## config.mk

```make
export PLATFORM = asap7
export DESIGN_NAME = snake_food_placer_flat
export DESIGN_NICKNAME = d
export VERILOG_FILES = /design/src/rtl/snake_pkg.sv /design/src/rtl/snake_food_placer_if.sv /design/src/rtl/snake_lfsr8.sv /design/src/rtl/snake_food_placer.sv /design/src/flat_wrapper.sv
export SDC_FILE = /design/constraint.sdc
export NUM_CORES = 1
export LEC_CHECK = 0
export BUFFER_PORTS_ARGS = -buffer_cell BUFx4_ASAP7_75t_R
export CELL_PAD_IN_SITES_DETAIL_PLACEMENT = 1
export CELL_PAD_IN_SITES_GLOBAL_PLACEMENT = 1
export CORE_MARGIN = 2
export CORE_UTILIZATION = 50
export CORNER = TC
export CTS_CLUSTER_SIZE = 14
export DETAILED_ROUTE_END_ITERATION = 7
export PLACE_DENSITY = 0.93
export SLEW_MARGIN = 0
export SYNTH_ARGS = -nofsm -noshare
export SYNTH_HDL_FRONTEND = slang
export SYNTH_SLANG_ARGS = --single-unit
export TNS_END_PERCENT = 20
```

## constraint.sdc

```tcl
# times in ps, capacitances in fF
create_clock -name i_Clk -period 1140 [get_ports i_Clk]
set_clock_uncertainty 5 [all_clocks]
set_input_delay 285 -clock i_Clk [delete_from_list [all_inputs] [get_ports i_Clk]]
set_output_delay 285 -clock i_Clk [all_outputs]
set_load 2 [all_outputs]
```

## src/rtl/snake_pkg.sv

```systemverilog
// Shared grid constants, placer state encoding and cell-index helpers for the snake game.
package snake_pkg;

  localparam int GRID_COLS  = 7;
  localparam int GRID_ROWS  = 6;
  localparam int N_CELLS    = GRID_COLS * GRID_ROWS;
  localparam int CELL_IDX_W = 6;

  localparam logic [7:0] LFSR_MASK = 8'hB8;

  typedef enum logic [1:0] {
    ST_IDLE,
    ST_SCAN,
    ST_RESULT
  } placer_state_t;

  typedef struct packed {
    logic [2:0] col;
    logic [2:0] row;
  } cell_pos_t;

  // Folds a free-running LFSR value onto 0..N_CELLS-1; only the low 6 bits matter.
  function automatic logic [CELL_IDX_W-1:0] lfsr_to_cell(input logic [7:0] lfsr);
    logic [CELL_IDX_W-1:0] raw;
    raw = lfsr[CELL_IDX_W-1:0];
    if (raw >= CELL_IDX_W'(N_CELLS)) lfsr_to_cell = raw - CELL_IDX_W'(N_CELLS);
    else                             lfsr_to_cell = raw;
  endfunction

  // Repeated subtraction instead of a divider; unrolls to GRID_ROWS compare/subtract steps.
  function automatic cell_pos_t idx_to_pos(input logic [CELL_IDX_W-1:0] idx);
    logic [CELL_IDX_W-1:0] rem;
    logic [2:0]            row;
    rem = idx;
    row = 3'd0;
    for (int i = 0; i < GRID_ROWS; i++) begin
      if (rem >= CELL_IDX_W'(GRID_COLS)) begin
        rem = rem - CELL_IDX_W'(GRID_COLS);
        row = row + 3'd1;
      end
    end
    idx_to_pos.col = rem[2:0];
    idx_to_pos.row = row;
  endfunction

endpackage

```

## src/rtl/snake_food_placer_if.sv

```systemverilog
// Request/response bundle between the game-logic FSM (master) and the food placer (slave).
interface snake_food_placer_if;
  import snake_pkg::*;

  logic               i_Req;
  logic [N_CELLS-1:0] i_Body;
  logic               o_Busy;
  logic               o_Valid;
  logic               o_Full;
  logic [2:0]         o_Food_X;
  logic [2:0]         o_Food_Y;

  modport master (
    output i_Req, i_Body,
    input  o_Busy, o_Valid, o_Full, o_Food_X, o_Food_Y
  );

  modport slave (
    input  i_Req, i_Body,
    output o_Busy, o_Valid, o_Full, o_Food_X, o_Food_Y
  );

endinterface

```

## src/rtl/snake_lfsr8.sv

```systemverilog
// 8-bit right-shifting Galois LFSR; shared by food and obstacle placement.
module snake_lfsr8
  import snake_pkg::*;
#(
  parameter logic [7:0] SEED = 8'hA5
) (
  input  logic       i_Clk,
  input  logic       i_Reset,
  input  logic       i_En,
  output logic [7:0] o_Lfsr
);

  always_ff @(posedge i_Clk) begin
    if (i_Reset)   o_Lfsr <= SEED;
    else if (i_En) o_Lfsr <= {1'b0, o_Lfsr[7:1]} ^ (o_Lfsr[0] ? LFSR_MASK : 8'h00);
  end

endmodule

```

## src/rtl/snake_food_placer.sv

```systemverilog
// Picks a pseudo-random start cell and scans a snapshot of the body bitmap for the next free cell.
module snake_food_placer
  import snake_pkg::*;
#(
  parameter logic [7:0] LFSR_SEED = 8'hA5
) (
  input  logic                i_Clk,
  input  logic                i_Reset,
  snake_food_placer_if.slave  bus
);

  logic [7:0]            lfsr;
  logic [CELL_IDX_W-1:0] start_idx;
  cell_pos_t             start_pos;

  placer_state_t         state;
  logic [N_CELLS-1:0]    snap;
  logic [CELL_IDX_W-1:0] cursor;
  logic [CELL_IDX_W-1:0] checked;
  logic [2:0]            col;
  logic [2:0]            row;

  snake_lfsr8 #(.SEED(LFSR_SEED)) u_lfsr (
    .i_Clk   (i_Clk),
    .i_Reset (i_Reset),
    .i_En    (1'b1),
    .o_Lfsr  (lfsr)
  );

  assign start_idx = lfsr_to_cell(lfsr);
  assign start_pos = idx_to_pos(start_idx);

  always_ff @(posedge i_Clk) begin
    if (i_Reset) begin
      state        <= ST_IDLE;
      snap         <= '0;
      cursor       <= '0;
      checked      <= '0;
      col          <= '0;
      row          <= '0;
      bus.o_Busy   <= 1'b0;
      bus.o_Valid  <= 1'b0;
      bus.o_Full   <= 1'b0;
      bus.o_Food_X <= '0;
      bus.o_Food_Y <= '0;
    end else begin
      bus.o_Valid <= 1'b0;
      bus.o_Full  <= 1'b0;
      case (state)
        ST_IDLE: begin
          if (bus.i_Req) begin
            snap       <= bus.i_Body;
            cursor     <= start_idx;
            col        <= start_pos.col;
            row        <= start_pos.row;
            checked    <= '0;
            bus.o_Busy <= 1'b1;
            state      <= ST_SCAN;
          end
        end

        ST_SCAN: begin
          if (!snap[cursor]) begin
            bus.o_Food_X <= col;
            bus.o_Food_Y <= row;
            bus.o_Valid  <= 1'b1;
            state        <= ST_RESULT;
          end else if (checked == CELL_IDX_W'(N_CELLS - 1)) begin
            // This was the last unchecked cell, so the whole board is occupied.
            bus.o_Full <= 1'b1;
            state      <= ST_RESULT;
          end else begin
            checked <= checked + 1'b1;
            if (cursor == CELL_IDX_W'(N_CELLS - 1)) begin
              cursor <= '0;
              col    <= '0;
              row    <= '0;
            end else begin
              cursor <= cursor + 1'b1;
              if (col == 3'(GRID_COLS - 1)) begin
                col <= '0;
                row <= row + 3'd1;
              end else begin
                col <= col + 3'd1;
              end
            end
          end
        end

        ST_RESULT: begin
          bus.o_Busy <= 1'b0;
          state      <= ST_IDLE;
        end

        default: state <= ST_IDLE;
      endcase
    end
  end

endmodule

```

## src/flat_wrapper.sv

```systemverilog
// flat-port wrapper written by rule: the top's interface ports become plain ports
module snake_food_placer_flat import snake_pkg::*;
#(
  parameter logic [7:0] LFSR_SEED = 8'hA5
)
  (i_Clk, i_Reset, bus_i_Req, bus_i_Body, bus_o_Busy, bus_o_Valid, bus_o_Full, bus_o_Food_X, bus_o_Food_Y);
  snake_food_placer_if bus_i ();
  input  logic i_Clk;
  input  logic i_Reset;
  input wire logic [$bits(bus_i.i_Req)-1:0] bus_i_Req;
  input wire logic [$bits(bus_i.i_Body)-1:0] bus_i_Body;
  output wire logic [$bits(bus_i.o_Busy)-1:0] bus_o_Busy;
  output wire logic [$bits(bus_i.o_Valid)-1:0] bus_o_Valid;
  output wire logic [$bits(bus_i.o_Full)-1:0] bus_o_Full;
  output wire logic [$bits(bus_i.o_Food_X)-1:0] bus_o_Food_X;
  output wire logic [$bits(bus_i.o_Food_Y)-1:0] bus_o_Food_Y;
  assign bus_i.i_Req = bus_i_Req;
  assign bus_i.i_Body = bus_i_Body;
  assign bus_o_Busy = bus_i.o_Busy;
  assign bus_o_Valid = bus_i.o_Valid;
  assign bus_o_Full = bus_i.o_Full;
  assign bus_o_Food_X = bus_i.o_Food_X;
  assign bus_o_Food_Y = bus_i.o_Food_Y;
  snake_food_placer #(.LFSR_SEED(LFSR_SEED)) u_core (.i_Clk(i_Clk), .i_Reset(i_Reset), .bus(bus_i));
endmodule
```

## After elaboration in Yosys (flattened, before gate mapping)

Cells that the tools add are included.

| word-level totals | value |
|---|---|
| flip-flop bits (word level) | 79 |
| bits of input ports | 45 |
| output and inout port bits | 9 |
| logic and storage cells | 105 |

| cells by class | value |
|---|---|
| add/subtract/negate cells | 16 |
| $lt $le $gt $ge | 8 |
| equal/unequal tests | 10 |
| muxes and demuxes | 45 |
| bitwise operators | 3 |
| reduce and logical (&&, ||, !) cells | 11 |

Operators by type and width:

| cell | number |
|---|---|
| $mux 6 | 13 |
| $mux 3 | 16 |
| $ge 6x3->1 const B | 6 |
| $sub 6x3->6 const B | 5 |
| $pmux 6 s2 | 2 |
| $add 3x1->3 const B | 6 |
| $add 6x1->6 const B | 2 |
| $eq 6x6->1 const B | 2 |
| $pmux 3 s2 | 2 |
| $mux 8 | 1 |
| $reduce_and 2->1 | 4 |
| $xor 7x8->8 | 1 |
| $lt 6x7->1 const B | 1 |
| $bmux 1 s6 | 1 |
| $ge 6x6->1 const B | 1 |
| $mux 2 | 3 |
| $sub 6x6->6 const B | 1 |
| $mux 1 | 5 |
| $reduce_and 5->1 | 1 |
| $ne 2x2->1 const B | 2 |
| $pmux 2 s2 | 1 |
| $reduce_and 4->1 | 1 |
| $reduce_bool 2->1 | 2 |
| $eq 3x3->1 const B | 1 |
| 12 further kinds | 13 |

## Depth between registers and ports, before layout

Gate-level depths: netlist of run 1.

| depth | value |
|---|---|
| depth in word-level cells | 16 |
| mapped depth | 12 |
| mapped depth without buffers | 8 |

## Modules after synthesis

From an unflattened synthesis of run 1, not the netlist that was laid out.

| unflattened totals | value |
|---|---|
| cell total of the unflattened synthesis | 567 |
| area, all modules | 68.234 µm² |

By module, submodules not included:

| module | times used | cells each | area each (µm²) | sequential area each (µm²) |
|---|---|---|---|---|
| snake_food_placer | 1 | 525 | 62.971 | 20.704 |
| snake_lfsr8 | 1 | 42 | 5.263 | 2.333 |

## Worst setup path before layout of run 1

No wires, ideal clock.

| path | value |
|---|---|
| kind | input-to-reg |
| start point | input port bus_i_Req |
| end point | register u_core.row[2] |
| setup time | 19.7 ps |
| arrival | 438.7 ps |
| required time | 1,115.3 ps |
| path slack | 676.6 ps |
| stages | 7 |
| buffers on the path | 1 |
| cell sequence | NAND2x1 > OR2x2 > OAI21x1 > OA21x2 > BUFx12f > AND4x1 > AO21x1 |

| on the way | value |
|---|---|
| longest elaborated chain between the ends | 2 |

Ends and longest elaborated chain:

| item | line | RTL |
|---|---|---|
| start, declared | flat_wrapper.sv:10 | `input wire logic [$bits(bus_i.i_Req)-1:0] bus_i_Req;` |
| $ne 2x2->1 (no source line) | n/a |  |
| $reduce_and 5->1 (no source line) | n/a |  |
| end signal, assigned | snake_food_placer.sv:55 | `row <= start_pos.row;` |
| end signal, assigned | snake_food_placer.sv:82 | `row <= row + 3'd1;` |
| end, declared | snake_food_placer.sv:21 | `logic [2:0] row;` |

No other way between the ends.
A chain may end at the register's enable or synchronous reset.

## Worst setup path in the final report of run 1

| path | value |
|---|---|
| start point | register u_core.cursor[0] |
| end point | register u_core.col[0] |

| on the way | value |
|---|---|
| longest elaborated chain between the ends | 5 |
| elaborated cells between the ends (all ways) | 9 |

Ends and longest elaborated chain:

| item | line | RTL |
|---|---|---|
| start, declared | snake_food_placer.sv:18 | `logic [CELL_IDX_W-1:0] cursor;` |
| start signal, assigned | snake_food_placer.sv:53 | `cursor <= start_idx;` |
| start signal, assigned | snake_food_placer.sv:79 | `cursor <= cursor + 1'b1;` |
| parallel branches: the longest is 5 deep, another holds $bmux 1 s6 | n/a |  |
| end signal, assigned | snake_food_placer.sv:54 | `col <= start_pos.col;` |
| end signal, assigned | snake_food_placer.sv:84 | `col <= col + 3'd1;` |
| end, declared | snake_food_placer.sv:20 | `logic [2:0] col;` |

Several ways; the timed one is not identified. The select of a mux whose other input is x is not followed.

==> qor.yml, run 1 <==
rsz0062_at_grt: "false"
path_class: "flip-flop to flip-flop"
grt_pass1_vias: 4704
yosysWarnings: 1
coreArea_um2: 130
finalMaxSlewViolations: 0
grt_overflow: 0
cp-end-kind: "flip-flop"
hold_path_depth: 1
tritoncts: "done"
crit_chain: "INVx4, OA211x2, OA21x2, OR5x1, OA211x2, OA21x2, OA211x2, AOI211x1"
clock_sinks: 79
hold_path_class: "flip-flop to flip-flop"
cp-start-kind: "flip-flop"
syn2layout_area_growth_pct: 8.52
post-route-drc-count: 0
dr.pass1.iters: 4
rows: 42
vias: 4925
dieHeight_um: 15.5
reg2reg_depth: 8
worstHoldStart: "u_core.u_lfsr.o_Lfsr[7]$_SDFF_PP1_"
initial_utilization: 0.511
post-synth-top-count-cell: "DFFHQNx1"
fp.dieW_um: 15.5
clock_latency_ps: 66
fin_util: 0.555
cp.required_ps: 1185
diodes: 0
slowest_stage: "DFFHQNx1"
fill_cells: 923
clock_path_buffers: 2
m4_usage: 0.0243
yosys.area.top_type_share: 0.347
preCtsSetupSlack_ps: 585
netlist_area_um2: 66.4
place.gp.congestion: 0.544
avgSynthCellArea_um2: 0.123
grt_pass1_wl_um: 2280
synth_top_cells_by_area: "DFFHQNx1, OA211x2, NAND2x1, AO21x1, BUFx2"
avgViaCountPerCell: 7.62
syn_inst: 539
fin_tns_setup_ps: 0
finalPower_uw: 307
synthTopCellsByCount: "DFFHQNx1, NAND2x1, OA211x2"
track_usage: 0.0711
cp_max_fo: 26
critPathBufInv: 1
p_leak_nw: 59.2
final_area_um2: 72.0
drt_wl_total_um: 1410
slowest_delay_ps: 144
grt_max_degree: 85
power_density_mw_per_mm2: 4260
status: "finished, final reports clean"
final_antenna_net_count: 0
synth_nets: 584
critPathMostFrequentCell: "OA211x2"
reg2reg_to: "u_core.col[0]$_SDFFE_PP0P_"
r2r_start: "u_core.cursor[0]$_SDFFE_PP0P_"
slew_headroom: 0.0660
post_cts_resized: 0
r2r_slack_ps: 590
fmaxAchievable_ghz: 1.82
drv_cap: 0
async_flop_share: 0
fin_nets: 602
synth.distinct_cells: 37
h-tree-depth: 3
hold_violations: 0
wl_per_cell_um: 2.18
seq_area_frac_synth: 0.347
dpl_cell_area_um2: 70.4
ioPinCount: 54
drive_gt1_frac: 0.347
ys.flop_type: "DFFHQNx1"
cts_setup_buffers: 0
m3_usage: 0.144
min_period_ps: 550
setup_viol: 0
hold_buffers: 0
fin_cells: 646
finalCritPeriodShare: 0.482
dpl.hpwl_um: 992
clk_pin_slew_ps: 23
setup_slack_ps: 590
hold_ws_ps: 44.5
dieArea_um2: 241
peakVddDrop_v: 0.000932
numCtsBuffers: 9
numPortBuffers: 53
crit_family: "compound AO/OA/AOI/OAI gates"
place_inst: 630
yosys.area.top_type: "DFFHQNx1"
drt_iter0_drc: 189
gr-max-usage-layer: "M2"
synth_seq_cells: 79
hold-path-endpoint: "u_core.u_lfsr.o_Lfsr[6]$_SDFF_PP0_"
gr-usage-m2: 0.153
max_slew.worst_pin.slew_ps: 299
cp.arrival_ps: 595
root_buffer: "BUFx4"
## layout make-up
type	count	area [µm²]	area share
clock buffers	14	1.50	0.0209
clock inverters	2	0.146	0.00202
inverters	50	2.25	0.0312
multi-input cells	363	37.1	0.516
flip-flops and latches	79	23.0	0.320
well taps	84	2.45	0.0340
repair buffers	54	5.50	0.0763
## where the power goes
part | total (mW) | internal [mW] | switching [mW]
clock network | 0.0515 | 0.0234 | 0.0281
registers | 0.129 | 0.107 | 0.0220
logic | 0.126 | 0.0658 | 0.0605
total | 0.307 | 0.196 | 0.111
## state kept, by name, indices dropped and copies added (netlist names)
name / cells
u_core.cursor: 6
u_core.bus.o_Busy: 1
u_core.u_lfsr.o_Lfsr: 8
u_core.bus.o_Food_Y: 3
u_core.bus.o_Food_X: 3
u_core.col: 3
u_core.row: 3
u_core.bus.o_Full: 1
u_core.checked: 6
u_core.snap: 42
u_core.state: 2
u_core.bus.o_Valid: 1
## cell families after synthesis
kind of cell,share of synthesized area
DFF,0.347
AOI/OAI and AO/OA,0.292
buffers and inverters,0.0932
xor gates and xnor gates,0.0145
adders and majority gates,0.00396
and+or+nand+nor,0.249
## routing by layer
layer / part of all wire / routed length [µm]
M2: 0.38 / 541
M3: 0.50 / 710
M4: 0.079 / 111
M5: 0.031 / 43
M6: 0 / 0
M7: 0 / 0
## worst reg2reg max path: stages (launching register included)
cell and delay (ps):
DFFHQNx1 144, INVx4 57, OA211x2 58, OA21x2 25, OR5x1 44, OA211x2 50
OA21x2 70, OA211x2 67, AOI211x1 16
## layout by cell type, fill, tap and decap left out, drive strengths merged, types with 11 or more instances in the layout
cell type  instances
DFFHQN            79
NAND2             79
BUF               68
OA211             65
INV               52
AO21              39
AND2              25
OR3               23
NOR2              20
AO32              18
OAI21             13
OA21              11
## worst max path at each step
stage	startpoint	slack, ps	end	cells past startpoint
after CTS	u_core.cursor[0]$_SDFFE_PP0P_	596	u_core.col[0]$_SDFFE_PP0P_	8
after global placement	bus_i_Req	591	u_core.snap[34]$_SDFFE_PP0P_	5
after detailed placement	bus_i_Req	585	u_core.snap[37]$_SDFFE_PP0P_	5
after floorplan	bus_i_Req	677	u_core.row[2]$_SDFFE_PP0P_	7
after global routing	u_core.cursor[0]$_SDFFE_PP0P_	573	u_core.col[0]$_SDFFE_PP0P_	8
final	u_core.cursor[0]$_SDFFE_PP0P_	590	u_core.col[0]$_SDFFE_PP0P_	8
No activity file was read; power rests on OpenSTA's default activity.
==> inputs of run 2 (changes only) <==
ABC_AREA = 1   (was unset)
CORE_UTILIZATION = 42   (was 50)
PLACE_DENSITY = 0.84   (was 0.93)
clock period = 440 ps   (was 1140 ps; I/O delays follow)
==> run 2 against run 1 <==
Against the previous run:
- the flow now finishes with violations (negative setup slack)
- non-clock buffer count up 76
- sequential power up 110%
- worst setup slack worse by 640 ps
- synthesized area up 1.7%
- largest cell class unchanged
==> qor.yml, run 2 <==
synthTopCellsByCount: "DFFHQNx1, NAND2x1, OA211x2"
yosysWarnings: 1  # unchanged
synth_nets: 586  # +0.34%
place.gp.congestion: 0.556  # +2.3%
p_leak_nw: 71.6  # +21%
wl_per_cell_um: 1.99  # -8.5%
place_inst: 723  # +15%
avgSynthCellArea_um2: 0.125  # +1.3%
hold-path-endpoint: "u_core.u_lfsr.o_Lfsr[6]$_SDFF_PP0_"
slew_headroom: 0.253  # +0.187
synth_top_cells_by_area: "DFFHQNx1, NAND2x1, OA211x2, OA21x2, AOI21x1"
clock_path_buffers: 2  # unchanged
drt_iter0_drc: 157  # -17%
seq_area_um2: 23.1  # about the same
clock_latency_ps: 64  # -2 ps
hold_violations: 0  # unchanged
clk_pin_slew_ps: 24  # about the same
r2r_start: "u_core.u_lfsr.o_Lfsr[5]$_SDFF_PP1_"
avgViaCountPerCell: 6.76  # -11%
numCtsBuffers: 9  # unchanged
synth_seq_cells: 79  # unchanged
status: "complete, but fails checks"
hold_ws_ps: 45.0  # +0.504 ps
min_period_ps: 485  # -64.7 ps
yosys.area.top_type: "DFFHQNx1"
rsz0062_at_grt: "true"
reg2reg_depth: 21  # +13
async_flop_share: 0  # unchanged
max_slew.worst_pin.slew_ps: 239  # -59.8 ps
grt_overflow: 0  # unchanged
post-route-drc-count: 0  # unchanged
power_density_mw_per_mm2: 10300  # +140%
track_usage: 0.0656  # -0.00552
hold_path_depth: 1  # unchanged
fin_nets: 696  # +16%
grt_pass1_wl_um: 2460  # +8.0%
grt_max_degree: 84  # -1.2%
hold_path_class: "flip-flop to flip-flop"
reg2reg_to: "u_core.col[1]$_SDFFE_PP0P_"
fmaxAchievable_ghz: 2.06  # +13%
mostFrequentLayoutCell: "DFFHQNx1"
syn2layout_area_growth_pct: 23.0
initial_utilization: 0.432  # -0.0793
numPortBuffers: 53  # unchanged
grt_pass1_vias: 5109  # +8.6%
reg.largest.list: "u_core.snap (42), u_core.u_lfsr.o_Lfsr (8)"
final_cell_mix: "DFFHQNx1, NAND2x1, BUFx3"
drive_gt1_frac: 0.439  # +0.0920
diodes: 0  # unchanged
dr.pass1.iters: 3  # -1
clock_sinks: 79  # unchanged
fin_cells: 748  # +16%
rows: 46  # +9.5%
violations: "negative setup slack"
coreArea_um2: 156  # +20%
setup_slack_ps: -45.1  # -635 ps
root_buffer: "BUFx4"
peakVddDrop_v: 0.00255  # +170%
regMostFlops: "u_core.snap"
synth.distinct_cells: 35  # -5.4%
fin_tns_setup_ps: -196  # -196 ps
dpl_cell_area_um2: 79.8  # +13%
drv_cap: 0  # unchanged
yosys.area.top_type_share: 0.341  # -0.00578
final_area_um2: 83.0  # +15%
hold_buffers: 0  # unchanged
fp.dieW_um: 16.7  # +7.4%
ioPinCount: 54  # unchanged
cp-end-kind: "flip-flop"
dieHeight_um: 16.7  # +7.4%
tritoncts: "done"
path_class: "flip-flop to flip-flop"
syn_inst: 541  # +0.37%
cp-start-kind: "flip-flop"
final_antenna_net_count: 0  # unchanged
drt_wl_total_um: 1490  # +5.9%
r2r_slack_ps: -45  # -635 ps
dieArea_um2: 278  # +15%
cp_max_fo: 6  # -77%
seq_area_frac_synth: 0.341  # -0.00578
vias: 5054  # +2.6%
post-synth-top-count-cell: "DFFHQNx1"
dpl.hpwl_um: 1150  # +16%
setup_viol: 6  # +6
ys.flop_type: "DFFHQNx1"
finalMaxSlewViolations: 0  # unchanged
cp.arrival_ps: 531  # -64 ps
worstHoldStart: "u_core.u_lfsr.o_Lfsr[7]$_SDFF_PP1_"
largest_reg_flops: 42  # unchanged
fin_util: 0.531  # -0.0237
netlist_area_um2: 67.5  # +1.7%
multiInputGateArea_um2: 39.7  # +7.0%
h-tree-depth: 3  # unchanged
fill_cells: 1087  # +18%
cp.required_ps: 486  # -699 ps
finalCritPeriodShare: 1.10  # +0.620
==> run 2: cell count changes in the layout (fill, tap and decap cells not counted), sizes merged, moves of 7 or more <==
cell   change
AND2      -18
AO32      -15
AOI21     +24
BUF       +76
NOR2      +18
OA21      +31
OA211     -15
OAI21      +7
OR2       -10
XOR2       +9
==> run 2: where the power goes <==
group	internal [mW]	switching, mW	leakage, nW
Combinational	0.214	0.219	51.3
Clock	0.0773	0.0724	2.46
Sequential	0.253	0.0223	17.9
Total	0.545	0.314	71.6
==> run 2: metrics by stage <==
| stage | power [mW] | worst slack [ps] |
|---|---|---|
| final | 0.858 | -45.1 |
| after global routing | 0.889 | -67.4 |
| after CTS | 0.858 | -44.3 |
| after detailed placement | 0.704 | -58.3 |
| after global placement | 0.695 | -38.8 |
| after floorplan | 0.596 | -44.0 |
==> run 2: final cells by class <==
| class | instances | area share |
|---|---|---|
| Clock buffer | 14 | 0.0214 |
| Clock inverter | 2 | 0.00176 |
| Inverter | 56 | 0.0323 |
| Multi-Input combinational cell | 375 | 0.479 |
| Sequential cell | 79 | 0.278 |
| Tap cell | 92 | 0.0323 |
| Timing Repair Buffer | 130 | 0.156 |
==> run 2: how the worst max path moves through the flow <==
stage / slack, ps / from / cells after the start / end
after floorplan: -44 / u_core.u_lfsr.o_Lfsr[1]$_SDFF_PP0_ / 21 / u_core.col[1]$_SDFFE_PP0P_
after global placement: -39 / u_core.u_lfsr.o_Lfsr[4]$_SDFF_PP0_ / 17 / u_core.col[0]$_SDFFE_PP0P_
after detailed placement: -58 / u_core.u_lfsr.o_Lfsr[4]$_SDFF_PP0_ / 17 / u_core.col[0]$_SDFFE_PP0P_
after CTS: -44 / u_core.u_lfsr.o_Lfsr[5]$_SDFF_PP1_ / 21 / u_core.col[1]$_SDFFE_PP0P_
after global routing: -67 / u_core.u_lfsr.o_Lfsr[5]$_SDFF_PP1_ / 21 / u_core.col[1]$_SDFFE_PP0P_
final: -45 / u_core.u_lfsr.o_Lfsr[5]$_SDFF_PP1_ / 21 / u_core.col[1]$_SDFFE_PP0P_
==> run 2: critical path, cell delays in order, from the launching register on <==
cell      delay (ps)
DFFHQNx2          77
NOR2x2            21
BUFx6f            21
AOI21x1           13
NOR2x2            15
INVx2             11
NAND2x2           24
AOI21x1           20
NAND2x2           18
NAND2x2           16
INVx3             14
NOR3x1            19
NOR2x1            27
AND3x2            37
NOR2x2            20
INVx2             13
OAI21x1           21
NAND2x2           22
NAND2x2           13
AOI21x1           15
NAND2x1           12
AOI21x1           13
==> run 2: repair_timing <==
action	in CTS	in global routing
endpoints found under the setup margin	15	14
resized for setup	6	3
setup buffers	7	2
pin swaps	11	12
==> run 2: cells by family (layout without fill, tap and decap cells) <==
kind of cell	after synthesis	count (layout)	share of synthesized area
compound gates	191	191	0.310
xor+xnor	15	15	0.0361
buf+inv	87	202	0.0750
flops	79	79	0.341
simple gates	169	169	0.238
==> run 2: metal layers <==
metal / routed length [µm] / share of wire / global-route usage / vias to the layer above
M1: - / - / - / 2065
M2: 576 / 0.39 / 0.138 / 2788
M3: 767 / 0.52 / 0.140 / 160
M4: 100 / 0.067 / 0.0211 / 41
M5: 45 / 0.030 / 0.0172 / 0
M6: 0 / 0 / 0 / 0
M7: 0 / 0 / 0 / -
==> inputs of run 3 (changes only) <==
--- a/config.mk
+++ b/config.mk
@@ -15,4 +15,5 @@
 export CTS_CLUSTER_SIZE = 14
 export DETAILED_ROUTE_END_ITERATION = 7
+export MAX_ROUTING_LAYER = M5
 export PLACE_DENSITY = 0.84
 export SLEW_MARGIN = 0
==> constraint.sdc (replaced) <==
# times in ps, capacitances in fF
create_clock -name i_Clk -period 440 [get_ports i_Clk]
set_clock_uncertainty 5 [all_clocks]
set_input_delay 22 -clock i_Clk [delete_from_list [all_inputs] [get_ports i_Clk]]
set_output_delay 22 -clock i_Clk [all_outputs]
set_load 2 [all_outputs]
==> run 3 against run 2 <==
Against the previous run:
- the run still ends with negative setup slack unresolved
- register-to-register slack better by 5 ps
- worst setup slack improved by 4.8 ps
- first-iteration DRC count up 2.5%
- non-clock buffer count up 42
- fmax is 0.99% higher
- cell count up 5.6%
- via count is 4.9% higher
- largest power group unchanged
==> qor.yml, run 3 (synthesis results as in run 2) <==
status: "complete, but fails checks"
violations: "negative setup slack"
coreArea_um2: 156  # unchanged
final_area_um2: 85.8  # +3.4%
initial_utilization: 0.432  # unchanged
hold_path_class: "input pin to flip-flop"
avgViaCountPerCell: 6.71  # -0.71%
ioPinCount: 54  # unchanged
clock_path_buffers: 2  # unchanged
power_density_mw_per_mm2: 10100  # -2.5%
drive_gt1_frac: 0.474  # +0.0352
grt_pass1_wl_um: 2610  # +6.0%
tritoncts: "done"
post-route-drc-count: 0  # unchanged
place.gp.congestion: 0.616  # +11%
dieHeight_um: 16.7  # unchanged
rsz0062_at_grt: "true"
finalPower_uw: 865  # +0.77%
syn2layout_area_growth_pct: 27.1
regMostFlops: "u_core.snap"
cp.required_ps: 487  # about the same
drv_cap: 0  # unchanged
cp.arrival_ps: 527  # -4 ps
drt_iter0_drc: 161  # +2.5%
path_class: "flip-flop to flip-flop"
clock_sinks: 79  # unchanged
rows: 46  # unchanged
fmaxAchievable_ghz: 2.08  # +0.99%
cp-end-kind: "flip-flop"
fin_nets: 738  # +6.0%
clk_pin_slew_ps: 25  # about the same
dieArea_um2: 278  # unchanged
peakVddDrop_v: 0.00226  # -12%
vias: 5300  # +4.9%
cp_max_fo: 5  # -1
fin_cells: 790  # +5.6%
finalCritPeriodShare: 1.09  # -0.0108
fp.dieW_um: 16.7  # unchanged
wl_per_cell_um: 2.03  # +2.0%
mostFrequentLayoutCell: "DFFHQNx1"
p_leak_nw: 74.0  # +3.4%
final_antenna_net_count: 0  # unchanged
root_buffer: "BUFx4"
max_slew.worst_pin.slew_ps: 243  # +4.34 ps
fin_tns_setup_ps: -171  # +24.7 ps
place_inst: 723  # unchanged
setup_slack_ps: -40.3  # +4.75 ps
slew_headroom: 0.239  # -0.0136
final_cell_mix: "DFFHQNx1, NAND2x1, BUFx4, BUFx3"
track_usage: 0.0922  # +0.0266
drt_wl_total_um: 1600  # +7.7%
fill_cells: 1111  # +2.2%
setup_viol: 6  # unchanged
dr.pass1.iters: 4  # +1
numPortBuffers: 53  # unchanged
h-tree-depth: 3  # unchanged
grt_overflow: 0  # unchanged
clock_latency_ps: 65  # about the same
grt_pass1_vias: 5367  # +5.0%
min_period_ps: 480  # -4.75 ps
cp-start-kind: "flip-flop"
hold_violations: 0  # unchanged
dpl_cell_area_um2: 79.6  # -0.22%
dpl.hpwl_um: 1140  # -0.99%
diodes: 0  # unchanged
numCtsBuffers: 9  # unchanged
reg.largest.list: "u_core.snap (42), u_core.u_lfsr.o_Lfsr (8)"
grt_max_degree: 68  # -19%
largest_reg_flops: 42  # unchanged
finalMaxSlewViolations: 0  # unchanged
run 3: through the flow:
| step | setup slack (ps) | utilization | hold slack (ps) |
|---|---|---|---|
| after floorplan | -44.0 | - | 26.2 |
| after global placement | -32.1 | 0.510 | 44.3 |
| after detailed placement | -51.5 | 0.510 | 44.9 |
| after CTS | -40.9 | 0.547 | 3.78 |
| after global routing | -61.1 | 0.549 | 0.725 |
| final | -40.3 | 0.549 | 5.35 |
run 3: worst paths after layout:
| check | from | to | slack, ps | cells after the start |
|---|---|---|---|---|
| worst max-delay path | u_core.u_lfsr.o_Lfsr[1]$_SDFF_PP0_ | u_core.col[1]$_SDFFE_PP0P_ | -40 | 17 |
| worst max register to register | u_core.u_lfsr.o_Lfsr[1]$_SDFF_PP0_ | u_core.col[1]$_SDFFE_PP0P_ | -40 | 17 |
| worst min register to register | u_core.u_lfsr.o_Lfsr[7]$_SDFF_PP1_ | u_core.u_lfsr.o_Lfsr[6]$_SDFF_PP0_ | 45 | 1 |
| worst min-delay path | bus_i_Body[8] | u_core.snap[8]$_SDFFE_PP0P_ | 5 | 3 |
run 3: area by class of cell:
type,count,area [µm²],area share
Clock buffer,15,1.90,0.0221
Clock inverter,1,0.0729,0.000850
Inverter,56,2.70,0.0314
Sequential cell,79,23.1,0.269
Timing Repair Buffer,172,15.7,0.183
Multi-Input combinational cell,375,39.7,0.462
Tap cell,92,2.68,0.0313
run 3: where the power goes:
group	switching (mW)	internal, mW
Combinational	0.223	0.214
Sequential	0.0216	0.253
Clock	0.0722	0.0804
Total	0.317	0.548
run 3: routing by layer:
layer	routed length, µm	GRT usage
M5	51	0.0212
M6	0	-
M4	123	0.0246
M7	0	-
M3	837	0.150
M2	593	0.146
run 3: critical path, stage by stage, from the launching register on:
cell and delay (ps):
DFFHQNx1 56, BUFx6f 25, NAND2x2 17, AOI21x1 17, BUFx3 26, XOR2x2 34
NOR2x1 13, OR5x1 57, NAND3x1 22, AOI21x1 19, AOI21x1 20, BUFx3 25
AOI211x1 24, OAI21x1 25, OAI21x1 28, NAND3x1 28, NAND2x1 13, AOI21x1 12
run 3: repair_timing:
item | 4_1_cts | 5_1_grt
resized for setup | 6 | 4
pin swaps | 4 | 4
hold endpoints to repair | 54 | 0
hold buffers | 47 | 0
setup buffers | 2 | 2
endpoints found under the setup margin | 17 | 16
